<file path="config.mk">
export PLATFORM = ihp-sg13g2
export DESIGN_NAME = cache_req_scheduler
export DESIGN_NICKNAME = d
export VERILOG_FILES = /design/src/rtl/cache_sched_pkg.sv /design/src/rtl/cache_req_scheduler_rr_arb2.sv /design/src/rtl/cache_req_scheduler.sv
export SDC_FILE = /design/constraint.sdc
export NUM_CORES = 1
export LEC_CHECK = 0
export BUFFER_PORTS_ARGS = -buffer_cell sg13g2_buf_4
export CORE_AREA = 20 20 177 180
export CTS_BUF_LIST = sg13g2_buf_16
export CTS_CLUSTER_DIAMETER = 50
export DETAILED_ROUTE_END_ITERATION = 10
export DIE_AREA = 0 0 197 200
export PLACE_DENSITY = 0.81
export SLEW_MARGIN = 40
export SYNTH_ARGS = -nofsm -noshare
export SYNTH_HDL_FRONTEND = slang
export SYNTH_HIERARCHICAL = 1
export SYNTH_SLANG_ARGS = --single-unit
</file>
<file path="constraint.sdc">
create_clock -name clk -period 3.7 [get_ports clk]
set_input_delay 0.185 -clock clk [delete_from_list [all_inputs] [get_ports clk]]
set_output_delay 0.185 -clock clk [all_outputs]
set_load 0.01 [all_outputs]
</file>
<file path="src/rtl/cache_sched_pkg.sv">
// Shared types and constants for the two-port cache request scheduler.
// Imported by the scheduler top and its round-robin arbiter.
package cache_sched_pkg;

    typedef enum logic [1:0] {
        IDLE  = 2'd0,
        ISSUE = 2'd1,
        WAIT  = 2'd2,
        DONE  = 2'd3
    } state_t;

    localparam logic P0 = 1'b0;
    localparam logic P1 = 1'b1;

    localparam logic MODE_READ  = 1'b0;
    localparam logic MODE_WRITE = 1'b1;

endpackage

</file>
<file path="src/rtl/cache_req_scheduler_rr_arb2.sv">
// Two-way round-robin arbiter: combinational grant from the two valids and
// the last granted port, with the last-grant register advanced on accept.
module rr_arb2
    import cache_sched_pkg::*;
(
    input  logic clk,
    input  logic rst,
    input  logic i_valid0,
    input  logic i_valid1,
    input  logic i_accept,
    output logic o_grant
);

    logic r_lastGrant;

    // On a tie the port that did not win last time gets the grant.
    always_comb begin
        o_grant = P0;
        if (i_valid0 && i_valid1) begin
            o_grant = ~r_lastGrant;
        end else if (i_valid1) begin
            o_grant = P1;
        end
    end

    always_ff @(posedge clk or posedge rst) begin
        if (rst) begin
            r_lastGrant <= P1;
        end else if (i_accept) begin
            r_lastGrant <= o_grant;
        end
    end

endmodule

</file>
<file path="src/rtl/cache_req_scheduler.sv">
// Shares one cache between a fetch port and a load/store port: round-robin
// accept, one transaction in flight, fixed-latency wait, one response pulse.
module cache_req_scheduler
    import cache_sched_pkg::*;
#(
    parameter int ADDR_W      = 32,
    parameter int DATA_W      = 32,
    parameter int MEM_LATENCY = 1
) (
    input  logic              clk,
    input  logic              rst,
    input  logic              req0_valid,
    output logic              req0_ready,
    input  logic              req0_we,
    input  logic [ADDR_W-1:0] req0_addr,
    input  logic [DATA_W-1:0] req0_wdata,
    output logic              rsp0_valid,
    output logic [DATA_W-1:0] rsp0_rdata,
    input  logic              req1_valid,
    output logic              req1_ready,
    input  logic              req1_we,
    input  logic [ADDR_W-1:0] req1_addr,
    input  logic [DATA_W-1:0] req1_wdata,
    output logic              rsp1_valid,
    output logic [DATA_W-1:0] rsp1_rdata,
    output logic [ADDR_W-1:0] mem_address,
    output logic [DATA_W-1:0] mem_data,
    output logic              mem_mode,
    input  logic [DATA_W-1:0] mem_out
);

    localparam logic [3:0] LAT_LAST = 4'(MEM_LATENCY - 1);

    state_t            r_state;
    logic [3:0]        r_waitCnt;
    logic              r_port;
    logic              r_we;
    logic [ADDR_W-1:0] r_memAddress;
    logic [DATA_W-1:0] r_memData;
    logic              r_memMode;
    logic              r_rsp0Valid;
    logic              r_rsp1Valid;
    logic [DATA_W-1:0] r_rsp0Rdata;
    logic [DATA_W-1:0] r_rsp1Rdata;

    logic              w_grant;
    logic              w_idle;
    logic              w_ready0;
    logic              w_ready1;
    logic              w_accept;
    logic              w_reqWe;
    logic [ADDR_W-1:0] w_reqAddr;
    logic [DATA_W-1:0] w_reqWdata;
    logic [DATA_W-1:0] w_capture;

    rr_arb2 u_arb (
        .clk      (clk),
        .rst      (rst),
        .i_valid0 (req0_valid),
        .i_valid1 (req1_valid),
        .i_accept (w_accept),
        .o_grant  (w_grant)
    );

    assign w_idle     = (r_state == IDLE);
    assign w_ready0   = w_idle && (w_grant == P0);
    assign w_ready1   = w_idle && (w_grant == P1);
    assign w_accept   = (w_ready0 && req0_valid) || (w_ready1 && req1_valid);
    assign w_reqWe    = (w_grant == P1) ? req1_we    : req0_we;
    assign w_reqAddr  = (w_grant == P1) ? req1_addr  : req0_addr;
    assign w_reqWdata = (w_grant == P1) ? req1_wdata : req0_wdata;
    // A write acknowledges with its own data, a read with the cache output.
    assign w_capture  = (r_we == MODE_WRITE) ? r_memData : mem_out;

    // The mem_* registers double as the latched request; mode drops after ISSUE.
    always_ff @(posedge clk or posedge rst) begin
        if (rst) begin
            r_state      <= IDLE;
            r_waitCnt    <= '0;
            r_port       <= P0;
            r_we         <= MODE_READ;
            r_memAddress <= '0;
            r_memData    <= '0;
            r_memMode    <= MODE_READ;
            r_rsp0Valid  <= 1'b0;
            r_rsp1Valid  <= 1'b0;
            r_rsp0Rdata  <= '0;
            r_rsp1Rdata  <= '0;
        end else begin
            r_rsp0Valid <= 1'b0;
            r_rsp1Valid <= 1'b0;
            case (r_state)
                IDLE: begin
                    if (w_accept) begin
                        r_port       <= w_grant;
                        r_we         <= w_reqWe;
                        r_memAddress <= w_reqAddr;
                        r_memData    <= w_reqWdata;
                        r_memMode    <= w_reqWe;
                        r_state      <= ISSUE;
                    end
                end
                ISSUE: begin
                    r_memMode <= MODE_READ;
                    r_waitCnt <= LAT_LAST;
                    r_state   <= WAIT;
                end
                WAIT: begin
                    if (r_waitCnt == 4'd0) begin
                        if (r_port == P1) begin
                            r_rsp1Rdata <= w_capture;
                            r_rsp1Valid <= 1'b1;
                        end else begin
                            r_rsp0Rdata <= w_capture;
                            r_rsp0Valid <= 1'b1;
                        end
                        r_state <= DONE;
                    end else begin
                        r_waitCnt <= r_waitCnt - 4'd1;
                    end
                end
                DONE: begin
                    r_state <= IDLE;
                end
                default: begin
                    r_state <= IDLE;
                end
            endcase
        end
    end

    assign req0_ready  = w_ready0;
    assign req1_ready  = w_ready1;
    assign rsp0_valid  = r_rsp0Valid;
    assign rsp1_valid  = r_rsp1Valid;
    assign rsp0_rdata  = r_rsp0Rdata;
    assign rsp1_rdata  = r_rsp1Rdata;
    assign mem_address = r_memAddress;
    assign mem_data    = r_memData;
    assign mem_mode    = r_memMode;

endmodule

</file>
<file path="ihp-sg13g2_excerpts/config.mk">
# Excerpt of ihp-sg13g2/config.mk
# A value set with ?= is a default, which the design's own settings replace.
export DONT_USE_CELLS += \
sg13g2_lgcp_1 \
sg13g2_sighold \
sg13g2_slgcp_1 \
sg13g2_dfrbp_2
export MIN_ROUTING_LAYER    ?= Metal2
export MAX_ROUTING_LAYER    ?= Metal5
</file>
<file path="ihp-sg13g2_excerpts/tech.lef">
# Excerpt of ihp-sg13g2/lef/sg13g2_tech.lef
LAYER Metal2
  TYPE ROUTING ;
  DIRECTION VERTICAL ;
  PITCH 0.48 ;
  WIDTH 0.20 ;
END Metal2
LAYER Metal3
  TYPE ROUTING ;
  DIRECTION HORIZONTAL ;
  PITCH 0.42 ;
  WIDTH 0.20 ;
END Metal3
LAYER Metal4
  TYPE ROUTING ;
  DIRECTION VERTICAL ;
  PITCH 0.48 ;
  WIDTH 0.20 ;
END Metal4
LAYER Metal5
  TYPE ROUTING ;
  DIRECTION HORIZONTAL ;
  PITCH 0.42 ;
  WIDTH 0.20 ;
END Metal5
# Excerpt of ihp-sg13g2/lef/sg13g2_stdcell.lef
SITE CoreSite
  CLASS CORE ;
  SIZE 0.48 BY 3.78 ;
END CoreSite
</file>
<file path="ihp-sg13g2_excerpts/setRC.tcl">
# Excerpt of ihp-sg13g2/setRC.tcl
# Resistance in kohm and capacitance in pF, per um of wire. Final timing uses extracted values instead.
set_layer_rc -layer Metal2 -resistance 2.53519E-03 -capacitance 1.69121E-04
set_layer_rc -layer Metal3 -resistance 1.54329E-03 -capacitance 1.82832E-04
set_layer_rc -layer Metal4 -resistance 6.31424E-04 -capacitance 1.66454E-04
set_layer_rc -layer Metal5 -resistance 6.84051E-04 -capacitance 8.57431E-05
set_wire_rc -signal -resistance 2.07259E-03 -capacitance 1.73072E-04
set_wire_rc -clock -resistance 2.48603E-03 -capacitance 1.44812E-04
</file>
<file path="ihp-sg13g2_excerpts/cells.lib">
/* Excerpt of the cell library that the flow read, with its values unchanged. It holds, for a
   selection of cell families, the type with the most instances after synthesis (run 1). It also
   covers part of the worst setup path after layout (run 1). Some of that path's arcs have their
   delay table, with only the index points near the path's slews and loads. Where several tables fit
   an arc's edges, the slowest sets its delay; tables that set no delay on this path are left out.
   The other tables are samples, cut to their first index points. Everything else is left out. */
/* ihp-sg13g2/lib/sg13g2_stdcell_typ_1p20V_25C.lib */
library (sg13g2_stdcell_typ_1p20V_25C) {
  delay_model : table_lookup;
  capacitive_load_unit (1,pf);
  leakage_power_unit : "1pW";
  time_unit : "1ns";
  voltage_unit : "1V";
  nom_temperature : 25;
  nom_voltage : 1.2;
  operating_conditions (sg13g2_stdcell_typ_1p20V_25C) {
    process : 1;
    temperature : 25;
    voltage : 1.2;
  }
  lu_table_template (TIMING_DELAY_7x7ds1) {
    variable_1 : input_net_transition;
    variable_2 : total_output_net_capacitance;
  }
  power_lut_template (passive_POWER_7x1ds1) {
    variable_1 : input_transition_time;
  }
  cell (sg13g2_and2_1) {
    area : 9.072;
    cell_leakage_power : 137.61;
    pin (X) {
      direction : "output";
      function : "(A*B)";
      timing () {
        related_pin : "B";
        timing_sense : positive_unate;
        timing_type : combinational;
        cell_rise (TIMING_DELAY_7x7ds1) {
          index_1 ("0.0186, 0.0966");
          index_2 ("0.001, 0.0234");
          values ( \
            "0.0708644, 0.139707", \
            "0.101782, 0.171414" \
          );
        }
      }
    }
    pin (A) {
      direction : "input";
      capacitance : 0.00254256;
    }
    pin (B) {
      direction : "input";
      capacitance : 0.00253612;
    }
  }
  cell (sg13g2_buf_1) {
    area : 7.2576;
    cell_leakage_power : 110.317;
    pin (X) {
      direction : "output";
      function : "A";
      timing () {
        related_pin : "A";
        timing_sense : positive_unate;
        timing_type : combinational;
        cell_rise (TIMING_DELAY_7x7ds1) {
          index_1 ("0.0186, 0.0966, 0.174, 0.3294");
          index_2 ("0.0234, 0.039, 0.0648, 0.108");
          values ( \
            "0.115315, 0.158891, 0.230819, 0.350969", \
            "0.149228, 0.192875, 0.26469, 0.385024", \
            "0.170779, 0.214343, 0.286279, 0.406452", \
            "0.202704, 0.246186, 0.317797, 0.437829" \
          );
        }
      }
    }
    pin (A) {
      direction : "input";
      capacitance : 0.00226339;
    }
  }
  cell (sg13g2_dfrbpq_1) {
    area : 48.9888;
    cell_leakage_power : 510.516;
    pin (Q) {
      direction : "output";
      function : "IQ";
      timing () {
        related_pin : "CLK";
        timing_sense : non_unate;
        timing_type : rising_edge;
        cell_rise (TIMING_DELAY_7x7ds1) {
          index_1 ("0.0186, 0.0966");
          index_2 ("0.001, 0.0234");
          values ( \
            "0.156312, 0.221556", \
            "0.193883, 0.259702" \
          );
        }
      }
    }
    pin (CLK) {
      direction : "input";
      capacitance : 0.00276968;
      internal_power () {
        rise_power (passive_POWER_7x1ds1) {
          index_1 ("0.0186, 0.0966");
          values ( \
            "0.0110468, 0.0106605" \
          );
        }
      }
    }
    pin (D) {
      direction : "input";
      capacitance : 0.00141962;
    }
    pin (RESET_B) {
      direction : "input";
      capacitance : 0.00508666;
    }
    ff (IQ,IQN) {
      clear : "RESET_B'";
      clocked_on : "CLK";
      next_state : "D";
    }
  }
  cell (sg13g2_mux2_1) {
    area : 18.144;
    cell_leakage_power : 246.339;
    pin (X) {
      direction : "output";
      function : "(!S*A0)+(S*A1)";
      timing () {
        related_pin : "A0";
        timing_sense : positive_unate;
        timing_type : combinational;
        cell_fall (TIMING_DELAY_7x7ds1) {
          index_1 ("0.0186, 0.0966");
          index_2 ("0.001, 0.0234");
          values ( \
            "0.0971854, 0.171616", \
            "0.128783, 0.204304" \
          );
        }
      }
      timing () {
        related_pin : "S";
        timing_sense : negative_unate;
        timing_type : combinational;
        when : "(A0 * !A1)";
        cell_fall (TIMING_DELAY_7x7ds1) {
          index_1 ("0.174, 0.3294");
          index_2 ("0.001, 0.0234, 0.039");
          values ( \
            "0.193266, 0.259153, 0.295551", \
            "0.223782, 0.289763, 0.326061" \
          );
        }
      }
    }
    pin (A0) {
      direction : "input";
      capacitance : 0.00278055;
    }
    pin (A1) {
      direction : "input";
      capacitance : 0.00288461;
    }
    pin (S) {
      direction : "input";
      capacitance : 0.00505031;
    }
  }
  cell (sg13g2_nand2b_1) {
    area : 9.072;
    pin (Y) {
      direction : "output";
      function : "!(!A_N*B)";
      timing () {
        related_pin : "A_N";
        timing_sense : positive_unate;
        timing_type : combinational;
        cell_rise (TIMING_DELAY_7x7ds1) {
          index_1 ("0.0186, 0.0966");
          index_2 ("0.001, 0.0234");
          values ( \
            "0.0520899, 0.117563", \
            "0.0854411, 0.151485" \
          );
        }
      }
    }
    pin (A_N) {
      direction : "input";
      capacitance : 0.00224218;
    }
    pin (B) {
      direction : "input";
      capacitance : 0.00302537;
    }
  }
}
</file>
# Use of the excerpt's cells after synthesis (run 1)
[synth_cells_by_type]
columns = ["lib_cell", "n", "area_um2"]
rows = [
  ["mux2_1", 228, 4136.8],
  ["dfrbpq_1", 140, 6858.4],
  ["buf_1", 9, 65.3],
  ["and2_1", 7, 63.5],
  ["nand2b_1", 3, 27.2],
  ["other types (19)", 58, 870.8],
  ["total", 445, 12022.1],
]

# Slew, load and delay along the final worst setup path (run 1)
# Extracted parasitics: loads include the wires, and delays are computed at the effective capacitance, not at the whole load.
[layout_path_start]
path_kind = "flip-flop to flip-flop"
launch_clock_arrival_ns = 0.2796
[layout_arcs]
columns = ["lib_cell", "arc", "edges", "input_wire_delay_ns", "input_transition_ns", "fanout", "output_load_pF", "arc_delay_ns"]
rows = [
  ["dfrbpq_1", "CLK to Q", "rise to rise", 0.0000, 0.0196, 2, 0.0102, 0.1834],
  ["nand2b_1", "A_N to Y", "rise to rise", 0.0001, 0.0506, 2, 0.0072, 0.0841],
  ["and2_1", "B to X", "rise to rise", 0.0000, 0.0429, 2, 0.0098, 0.1077],
  ["buf_1", "A to X", "rise to rise", 0.0001, 0.0516, 8, 0.0442, 0.1874],
  ["buf_1", "A to X", "rise to rise", 0.0005, 0.1850, 6, 0.0310, 0.1939],
  ["buf_1", "A to X", "rise to rise", 0.0005, 0.1326, 7, 0.0458, 0.2212],
  ["buf_1", "A to X", "rise to rise", 0.0010, 0.1917, 8, 0.0566, 0.2665],
  ["buf_1", "A to X", "rise to rise", 0.0014, 0.2352, 8, 0.0581, 0.2795],
  ["mux2_1", "S to X", "rise to fall", 0.0003, 0.2413, 1, 0.0080, 0.2270],
  ["mux2_1", "A0 to X", "fall to fall", 0.0001, 0.0476, 1, 0.0074, 0.1303],
]
[layout_capture]
arrival_time_ns = 2.1646
required_ns = 3.8526
setup_slack_ns = 1.6881

==> impl_metrics.env, run 1 <==
export IMPL_outcome="finished, violations left"
export IMPL_violations="max-fanout violations"
export IMPL_syn_area_per_cell_um2=27.02
export IMPL_clk_pin_slew_worst_paths_ns=0.02
export IMPL_dpl_hpwl_um=24410
export IMPL_initial_utilization_pct=49.57
export IMPL_cts_setup_buffers=0
export IMPL_cts_resized=0
export IMPL_synth_seq_cells=140
export IMPL_routedWlPerCell_um=37.12
export IMPL_holdWs_ns=0.1030
export IMPL_cts_hold_buffers=0
export IMPL_grt_setup_unrepaired="no"
export IMPL_drt_metal2_wl_um=15690
export IMPL_gr_total_overflow=0
export IMPL_via_per_inst=5.772
export IMPL_fin_cells=830
export IMPL_setup_viol=0
export IMPL_gp_congestion=0.6416
export IMPL_synth_area_mm2=0.01202
export IMPL_peakVddDrop_mv=5.564
export IMPL_setup_worst_path_start="u_arb/r_lastGrant"
export IMPL_grt_max_degree=17
export IMPL_crit_fanout=8
export IMPL_clockBufferDepth=3
export IMPL_ys_types=24
export IMPL_max_slew_margin_pct=86.01
export IMPL_grt_pass1_wl_um=44660
export IMPL_r2r_start="u_arb/r_lastGrant"
export IMPL_drive_gt1_share_pct=42.29
export IMPL_portBuffers=298
export IMPL_wirelength_um=30810
export IMPL_p_leak_nw=585.5
export IMPL_fp_dieW_um=197
export IMPL_worstRegToRegCells=9
export IMPL_r2r_end="mem_data[23]"
export IMPL_critPathKind="flop to flop"
export IMPL_fmax_ghz=0.4970
export IMPL_vias=4791
export IMPL_cts_root_buf="buf_16"
export IMPL_yosys_warnings=4
export IMPL_nNetsFinal=986
export IMPL_cts_tree="done"
export IMPL_finalCritPeriodShare_pct=54.38
export IMPL_top_level_ports=299
export IMPL_period_minus_slack_ns=2.012
export IMPL_pwr_density_cell_mw_per_mm2=457.8
export IMPL_metal3_length_um=14660
export IMPL_cts_buffers=49
export IMPL_n_antenna_cell=0
export IMPL_ff2ff_setup_slack_ns=1.69
export IMPL_synth_fp_nets=611
export IMPL_metal4WireLength_um=461
export IMPL_clock_skew_ns=0.01541
export IMPL_route_detailed_drc=0
export IMPL_hold_path_class="input port to async pin"
export IMPL_die_h_um=200
export IMPL_dr_pass1_iters=4
export IMPL_clock_sinks=140
export IMPL_crit_end="mem_data[23]"
export IMPL_grt_pass1_vias=5442
export IMPL_coreArea_mm2=0.02425
export IMPL_required_ns=3.85
export IMPL_grt_usage_pct=10.30
export IMPL_insertion_delay_ns=0.29
export IMPL_finalMaxSlewViolations=0
export IMPL_area_growth_pct=53.44
export IMPL_endpoint_kind="flop"
export IMPL_tightest_slew_ns=0.3508
export IMPL_taps=0
export IMPL_dp_cells=769
export IMPL_ys_seq_area_share_pct=57.05
export IMPL_highest_signal_layer="Metal4"
export IMPL_pre_cts_slack_ns=1.675
export IMPL_drv_fanout=1
export IMPL_fin_ws_ns=1.688
export IMPL_critPathLaunchType="flop"
export IMPL_antenna_found_initial=0
export IMPL_crit_arrival_ns=2.16
export IMPL_total_power_mw=8.445
export IMPL_finalHoldViolations=0
export IMPL_synthFlopType="dfrbpq_1"
export IMPL_drt_initial_drc_count=156
export IMPL_htreeDepth=5
export IMPL_rows=41
export IMPL_synthCells=445
export IMPL_drv_cap=0
export IMPL_die_area_mm2=0.03940
export IMPL_setup_tns_final_ns=0
export IMPL_detail_route_antenna_nets=0
how the worst min path moves through the flow:
stage | cells after the start | to | from | slack [ns]
4_1_cts | 2 | u_arb/r_lastGrant | rst | 0.1
3_3_place_gp | 2 | r_waitCnt[3] | r_waitCnt[3] | 0.29
2_1_floorplan | 2 | r_waitCnt[3] | r_waitCnt[3] | 0.28
3_5_place_dp | 1 | rsp0_rdata[3] | rsp0_rdata[3] | 0.31
6_report | 2 | u_arb/r_lastGrant | rst | 0.10
5_1_grt | 2 | u_arb/r_lastGrant | rst | 0.08
where the power goes:
group	total, mW	switching, mW	internal, mW
clock network	2.58	0.651	1.92
registers	3.42	0.332	3.08
logic	2.45	0.927	1.53
total	8.45	1.91	6.53
cell usage after synthesis (3+ instances only):
library cell  count  area share [%]
nor2_1            4            0.24
a21o_1            3            0.32
buf_16            6             2.3
nand2_1           5            0.30
o21ai_1           5            0.38
buf_8             7             1.4
and2_1            7            0.53
buf_2             4            0.30
mux2_1          228              34
dfrbpq_1        140              57
buf_1             9            0.54
buf_4             4            0.48
nand2b_1          3            0.23
inv_1             6            0.27
routing by layer:
metal,vias to the layer above,track usage (%)
Metal1,2481,-
Metal2,2251,24.46
Metal3,59,17.34
Metal4,0,0.2519
Metal5,-,0
placed cells by master, fill, tap and decap left out:
cell	synthesis	final
nor3_2	2	2
nor2b_1	1	1
nor2_1	4	4
buf_1	9	55
a21oi_1	2	2
nand2_1	5	5
nor2_2	1	1
buf_2	4	1
a22oi_1	2	2
a21o_1	3	3
o21ai_1	5	5
nand4_1	1	1
inv_1	6	18
nand2b_1	3	3
mux2_1	228	228
or4_1	1	1
or2_1	1	1
and2_1	7	7
buf_4	4	298
buf_16	6	49
dfrbpq_1	140	140
or3_1	1	1
nor3_1	2	2
registers in the layout (all words and copies together) (netlist names):
name and flops:
mem_address 32, mem_data 32, rsp0_rdata 32, rsp1_rdata 32, r_waitCnt 4, r_state 2, mem_mode 1, r_port 1
r_we 1, rsp0_valid 1, rsp1_valid 1, u_arb/r_lastGrant 1
critical path: stages, from the launching register on:
cell	delay [ns]
dfrbpq_1	0.18
nand2b_1	0.08
and2_1	0.11
buf_1	0.19
buf_1	0.19
buf_1	0.22
buf_1	0.27
buf_1	0.28
mux2_1	0.23
mux2_1	0.13
logic make-up (layout without fill, tap and decap cells):
group                  after synthesis  after routing  share of synthesized area [%]
AO/OA/AOI/OAI                       12             12                          1.026
buffers and inverters               36            421                          5.237
flip-flops                         140            140                          57.05
multiplexers                       228            228                          34.41
AND/OR/NAND/NOR                     29             29                          2.279
layout make-up:
| class | count | area, µm² |
|---|---|---|
| clock inverter | 12 | 65.32 |
| clock buffer | 49 | 2223 |
| multi-input combinational | 269 | 4534 |
| sequential | 140 | 6858 |
| fill | 887 | 5804 |
| timing repair buffer | 354 | 4734 |
| inverter | 6 | 32.66 |
per-stage QoR:
step	area, µm²	util, %
after floorplan	12020	-
after global placement	16160	66.63
after detailed placement	16160	66.63
after CTS	18450	76.07
after global routing	18450	76.07
final	18450	76.07
Note: power is estimated with default switching activity, not from simulation.
==> run 2: changes to the inputs <==
--- a/config.mk
+++ b/config.mk
@@ -5,13 +5,14 @@
 export SDC_FILE = /design/constraint.sdc
 export NUM_CORES = 1
 export LEC_CHECK = 0
+export ABC_AREA = 1
 export BUFFER_PORTS_ARGS = -buffer_cell sg13g2_buf_4
-export CORE_AREA = 20 20 177 180
+export CORE_AREA = 20 20 182 185
 export CTS_BUF_LIST = sg13g2_buf_16
 export CTS_CLUSTER_DIAMETER = 50
 export DETAILED_ROUTE_END_ITERATION = 10
-export DIE_AREA = 0 0 197 200
-export PLACE_DENSITY = 0.81
+export DIE_AREA = 0 0 202 205
+export PLACE_DENSITY = 0.82
 export SLEW_MARGIN = 40
 export SYNTH_ARGS = -nofsm -noshare
 export SYNTH_HDL_FRONTEND = slang
==> constraint.sdc (replaced) <==
create_clock -name clk -period 2.1 [get_ports clk]
set_input_delay 0.105 -clock clk [delete_from_list [all_inputs] [get_ports clk]]
set_output_delay 0.105 -clock clk [all_outputs]
set_load 0.01 [all_outputs]
==> run 2 against run 1 <==
  * The flow still finishes with violations (max-fanout violations)
  * Count of clock-buffer cells in the layout stayed put
  * Combinational power grew 73%
  * Flip-flop and latch count unchanged
  * Clock power up 78%
  * Sequential power increased by 73%
  * Fmax grew 27%
  * Synthesized cell count is 96% higher
  * Total power rose by 75%
  * Die area is 5.1% higher
  * Core utilization grew 1.5 points
  * Critical path type unchanged
  * Largest power group unchanged
==> impl_metrics.env, run 2 <==
export IMPL_pwr_density_cell_mw_per_mm2=741.2
export IMPL_synth_fp_nets=1038
export IMPL_mostFrequentLayoutCells="buf_4, nand2_1, dfrbpq_1"
export IMPL_synth_seq_cells=140
export IMPL_crit_chain="inv_2, nand2_2, nand2_2, inv_1, buf_1, buf_1, buf_1, buf_1, nand2b_1, o21ai_1, nand2b_2, nand2_1"
export IMPL_path_buf_inv=6
export IMPL_dr_pass1_iters=5
export IMPL_endpoint_kind="flop"
export IMPL_ys_types=22
export IMPL_clk_pin_slew_worst_paths_ns=0.02
export IMPL_gr_total_overflow=0
export IMPL_total_power_mw=14.76
export IMPL_peakVddDrop_mv=17.21
export IMPL_rows=42
export IMPL_drive_gt1_share_pct=29.95
export IMPL_crit_top_cell="buf_1"
export IMPL_grt_pass1_wl_um=55840
export IMPL_area_growth_pct=50.92
export IMPL_die_area_mm2=0.04141
export IMPL_design_area_mm2=0.01992
export IMPL_cts_setup_buffers=0
export IMPL_cts_root_buf="buf_16"
export IMPL_slowest_delay_ns=0.20
export IMPL_finalHoldViolations=0
export IMPL_synth_comb_area_leader="simple AND/OR/NAND/NOR gates"
export IMPL_period_minus_slack_ns=1.583
export IMPL_grt_setup_unrepaired="no"
export IMPL_fmax_ghz=0.6316
export IMPL_crit_arrival_ns=1.75
export IMPL_route_detailed_drc=0
export IMPL_synth_compound_area_share_pct=6.805
export IMPL_finalMaxSlewViolations=0
export IMPL_initial_utilization_pct=51.39
export IMPL_htreeDepth=5
export IMPL_wirelength_um=37490
export IMPL_synthCells=872
export IMPL_drv_fanout=1
export IMPL_cts_tree="done"
export IMPL_critPathKind="flop to flop"
export IMPL_grt_usage_pct=11.94
export IMPL_setup_viol=0
export IMPL_grt_max_degree=17
export IMPL_die_h_um=205
export IMPL_critPathLaunchType="flop"
export IMPL_via_per_inst=5.737
export IMPL_routedWlPerCell_um=29.24
export IMPL_synthFlopType="dfrbpq_1"
export IMPL_synthTopCellsByCount="nand2_1, dfrbpq_1, nand3_1, nand2b_1, o21ai_1"
export IMPL_finalCritPeriodShare_pct=75.39
export IMPL_critPathSlowestCell="buf_1"
export IMPL_setup_tns_final_ns=0
export IMPL_p_leak_nw=575.6
export IMPL_yosys_warnings=4
export IMPL_antenna_found_initial=0
export IMPL_synthXorXnorAreaFrac_pct=0
export IMPL_synth_area_leaders="dfrbpq_1, nand2_1, nand3_1"
export IMPL_hold_path_class="input port to async pin"
export IMPL_drt_initial_drc_count=407
export IMPL_syn_area_per_cell_um2=15.14
export IMPL_ys_seq_area_share_pct=51.97
export IMPL_detail_route_antenna_nets=0
export IMPL_portBuffers=298
export IMPL_yosys_mux_area_fraction_pct=0
export IMPL_fin_cells=1282
export IMPL_synth_largest_area_cell="dfrbpq_1"
export IMPL_required_ns=2.27
export IMPL_cts_hold_buffers=0
export IMPL_dpl_cell_area_mm2=0.01763
export IMPL_fp_dieW_um=202
export IMPL_gp_congestion=0.6224
export IMPL_synth_area_mm2=0.01320
export IMPL_dp_cells=1221
export IMPL_top_level_ports=299
export IMPL_clockBufferDepth=3
export IMPL_cts_buffers=49
export IMPL_drv_cap=0
export IMPL_crit_fanout=8
export IMPL_dpl_hpwl_um=29300
export IMPL_coreArea_mm2=0.02568
export IMPL_clock_skew_ns=0.01629
export IMPL_nNetsFinal=1438
export IMPL_vias=7355
export IMPL_synth_most_common_cell="nand2_1"
export IMPL_violations="max-fanout violations"
export IMPL_cts_resized=0
export IMPL_postLayoutCoreUtil_pct=77.56
export IMPL_n_antenna_cell=0
export IMPL_insertion_delay_ns=0.29
export IMPL_outcome="finished, violations left"
export IMPL_tightest_slew_ns=0.5213
export IMPL_final_common_cell="buf_4"
export IMPL_grt_pass1_vias=7355
export IMPL_synth_top_area_share_pct=51.97
export IMPL_yosys_area_share_simple_pct=33.54
export IMPL_fillers=1004
export IMPL_max_slew_margin_pct=79.21
export IMPL_taps=0
export IMPL_cp_top_family="buffers and inverters"
export IMPL_clock_sinks=140
-- run 2: cell types whose count changed in the layout (fill, tap and decap cells not counted), moves of 37 or more --
cell      change
nand2b_1    +107
mux2_1      -228
nand3_1     +135
o21ai_1      +92
nand2_1     +230
inv_1        +37
buf_1        +58
-- run 2: through the flow --
step	hold WS [ns]	setup WS, ns
2_1_floorplan	0.2363	0.5747
3_3_place_gp	0.2785	0.5933
3_5_place_dp	0.2811	0.5312
4_1_cts	0.008173	0.5134
5_1_grt	0.01832	0.3650
6_report	0.02581	0.5168
-- run 2: final timing paths --
path / cells past startpoint / slack, ns / end / startpoint
max in group asynchronous: 5 / 1.33 / mem_data[23] / rst
worst max-delay path: 12 / 0.52 / mem_data[22] / u_arb/r_lastGrant
min in group clk: 4 / 0.06 / u_arb/r_lastGrant / req1_valid
worst min-delay path: 2 / 0.03 / u_arb/r_lastGrant / rst
worst max register to register: 12 / 0.52 / mem_data[22] / u_arb/r_lastGrant
worst min register to register: 2 / 0.28 / rsp0_rdata[8] / rsp0_rdata[8]
-- run 2: worst register-to-register path: stages (launching register included) --
cell and delay [ns]:
dfrbpq_1 0.18, inv_2 0.03, nand2_2 0.03, nand2_2 0.05
inv_1 0.13, buf_1 0.20, buf_1 0.20, buf_1 0.18
buf_1 0.18, nand2b_1 0.11, o21ai_1 0.05, nand2b_2 0.10
nand2_1 0.04
-- run 2: power by group --
group | switching (mW) | internal [mW]
sequential | 0.590 | 5.35
combinational | 2.15 | 2.09
clock | 1.19 | 3.39
-- run 2: cell type report --
cell class              instances  area, µm²  share of cell area [%]
flip-flops and latches        140       6858                   34.43
multi-input cells             619       5325                   26.74
repair buffers                416       5191                   26.06
clock buffers                  49       2223                   11.16
inverters                      46      255.8                   1.284
clock inverters                12      65.32                  0.3279
-- run 2: per-layer routing --
layer / part of all wire (%) / up-vias / GRT usage [%] / wire [µm]
Metal1: - / 3731 / - / -
Metal2: 51 / 3381 / 29.80 / 19070
Metal3: 45 / 241 / 19.04 / 17000
Metal4: 3.7 / 2 / 0.1937 / 1392
Metal5: 0.072 / - / 0 / 27
-- run 2: cell families (layout without fill, tap and decap cells) --
family | after synthesis | after routing
buf+inv | 113 | 523
simple gates | 520 | 520
compound gates | 99 | 99
flops | 140 | 140
==> run 3: changes to the inputs <==
--- a/config.mk
+++ b/config.mk
@@ -7,12 +7,12 @@
 export LEC_CHECK = 0
 export ABC_AREA = 1
 export BUFFER_PORTS_ARGS = -buffer_cell sg13g2_buf_4
-export CORE_AREA = 20 20 182 185
+export CORE_AREA = 20 20 191 194
 export CTS_BUF_LIST = sg13g2_buf_16
 export CTS_CLUSTER_DIAMETER = 50
 export DETAILED_ROUTE_END_ITERATION = 10
-export DIE_AREA = 0 0 202 205
-export PLACE_DENSITY = 0.82
+export DIE_AREA = 0 0 211 214
+export PLACE_DENSITY = 0.77
 export SLEW_MARGIN = 40
 export SYNTH_ARGS = -nofsm -noshare
 export SYNTH_HDL_FRONTEND = slang
==> constraint.sdc (replaced) <==
create_clock -name clk -period 1.4 [get_ports clk]
set_input_delay 0.07 -clock clk [delete_from_list [all_inputs] [get_ports clk]]
set_output_delay 0.07 -clock clk [all_outputs]
set_load 0.01 [all_outputs]
==> run 3 against run 2 <==
  * Via count is 2.4% lower
  * Sequential power is 49% higher
  * Flip-flop and latch count is the same
  * Cell area rose by 2.1%
  * Clock skew shrank 0.0048 ns
  * Highest routed layer is now Metal4
  * The flow still finishes with violations (max-fanout violations)
  * Count of clock-buffer cells in the layout unchanged
  * Largest cell class unchanged
  * Sequential share of layout area decreased by 0.70 points
  * Combinational power up 55%
==> impl_metrics.env, run 3 (same netlist as run 2, synthesis figures left out) <==
export IMPL_slowest_delay_ns=0.20
export IMPL_portBuffers=298
export IMPL_htreeDepth=5
export IMPL_crit_chain="inv_2, nand2_2, nand2_2, inv_2, buf_8, buf_2, buf_2, and3_1, buf_4"
export IMPL_crit_fanout=7
export IMPL_dpl_cell_area_mm2=0.01800
export IMPL_area_growth_pct=54.07
export IMPL_die_h_um=214
export IMPL_max_slew_margin_pct=88.46
export IMPL_whs_path_depth=4
export IMPL_route_detailed_drc=0
export IMPL_drt_initial_drc_count=402
export IMPL_vias=7180
export IMPL_drv_cap=0
export IMPL_tightest_slew_ns=0.2893
export IMPL_cts_tree="done"
export IMPL_finalMaxSlewViolations=0
export IMPL_path_buf_inv=6
export IMPL_coreArea_mm2=0.02899
export IMPL_cts_buffers=49
export IMPL_critPathKind="flop to primary output"
export IMPL_peakVddDrop_mv=24.07
export IMPL_worstRegToRegCells=11
export IMPL_via_per_inst=5.519
export IMPL_grt_pass1_vias=7407
export IMPL_critPathLaunchType="flop"
export IMPL_n_antenna_cell=0
export IMPL_clk_pin_slew_worst_paths_ns=0.02
export IMPL_drv_fanout=1
export IMPL_finalCritPeriodShare_pct=91.85
export IMPL_setup_viol=0
export IMPL_routedWlPerCell_um=28.23
export IMPL_crit_arrival_ns=1.22
export IMPL_endpoint_kind="primary output"
export IMPL_dr_pass1_iters=5
export IMPL_postLayoutCoreUtil_pct=70.15
export IMPL_grt_setup_unrepaired="no"
export IMPL_fp_dieW_um=211
export IMPL_fmax_ghz=0.7777
export IMPL_mostFrequentLayoutCells="buf_4, nand2_1, dfrbpq_1"
export IMPL_rows=45
export IMPL_detail_route_antenna_nets=0
export IMPL_critPathSlowestCell="dfrbpq_1"
export IMPL_holdWs_ns=0.05035
export IMPL_nNetsFinal=1457
export IMPL_period_minus_slack_ns=1.286
export IMPL_cp_top_family="buffers and inverters"
export IMPL_clock_sinks=140
export IMPL_initial_utilization_pct=45.53
export IMPL_wirelength_um=36730
export IMPL_design_area_mm2=0.02033
export IMPL_finalHoldViolations=0
export IMPL_taps=0
export IMPL_fin_ws_ns=0.1142
export IMPL_top_level_ports=299
export IMPL_final_common_cell="buf_4"
export IMPL_grt_usage_pct=10.74
export IMPL_dp_cells=1239
export IMPL_insertion_delay_ns=0.29
export IMPL_die_area_mm2=0.04515
export IMPL_worstSetupPathDepth=9
export IMPL_dpl_hpwl_um=30110
export IMPL_antenna_found_initial=0
export IMPL_seq_area_mm2=0.006858
export IMPL_outcome="finished, violations left"
export IMPL_fin_cells=1301
export IMPL_fillers=1386
export IMPL_drive_gt1_share_pct=31.98
export IMPL_grt_max_degree=17
export IMPL_setup_tns_final_ns=0
export IMPL_gp_congestion=0.6177
export IMPL_hold_path_class="input port to flop"
export IMPL_total_power_mw=22.25
export IMPL_pwr_density_cell_mw_per_mm2=1094
export IMPL_cts_root_buf="buf_16"
export IMPL_violations="max-fanout violations"
export IMPL_clockBufferDepth=3
export IMPL_pre_cts_slack_ns=0.08929
export IMPL_required_ns=1.33
export IMPL_grt_pass1_wl_um=54200
export IMPL_p_leak_nw=737.8
export IMPL_gr_total_overflow=0
export IMPL_clock_skew_ns=0.01145
export IMPL_multi_input_area_mm2=0.005329
export IMPL_cts_setup_buffers=0
run 3: cell type report:
class                   instances  share of cell area (%)
flip-flops and latches        140                   33.73
clock buffers                  49                   10.93
clock inverters                12                  0.3212
inverters                      46                   1.285
repair buffers                435                   27.53
multi-input cells             619                   26.21
run 3: worst reg2reg max path, delay by kind of cell, from the launching register on:
kind / cells / stage delay, ns
buffers and inverters: 5 / 0.54
flip-flops: 1 / 0.20
AND/OR/NAND/NOR: 6 / 0.38
run 3: layer usage:
layer   vias up  GRT usage (%)  routed length (µm)
Metal1     3774              -                   -
Metal2     3239          28.03               19910
Metal3      167          16.35               15690
Metal4        0              0                1133
Metal5        -              0                   0
run 3: power breakdown:
part	total [mW]	switching [mW]	internal [mW]
Combinational	6.60	3.18	3.41
Sequential	8.86	0.840	8.02
Clock	6.80	1.71	5.09
Total	22.3	5.73	16.5
run 3: repair_timing:
item / in CTS / in global routing
endpoints found under the setup margin: 1 / 14
gates resized for setup: 3 / 8
pin swaps: 0 / 1
hold buffers: 1 / 0
hold endpoints to repair: 1 / 0
run 3: worst paths after layout:
kind,start,to,slack (ns)
setup reg to reg,u_arb/r_lastGrant,mem_data[25],0.15
max in group asynchronous,rst,rsp0_rdata[20],0.47
hold reg to reg,rsp1_rdata[15],rsp1_rdata[15],0.29
min in group asynchronous,rst,u_arb/r_lastGrant,0.39
setup / recovery,u_arb/r_lastGrant,req1_ready,0.11
hold / removal,req1_valid,u_arb/r_lastGrant,0.05
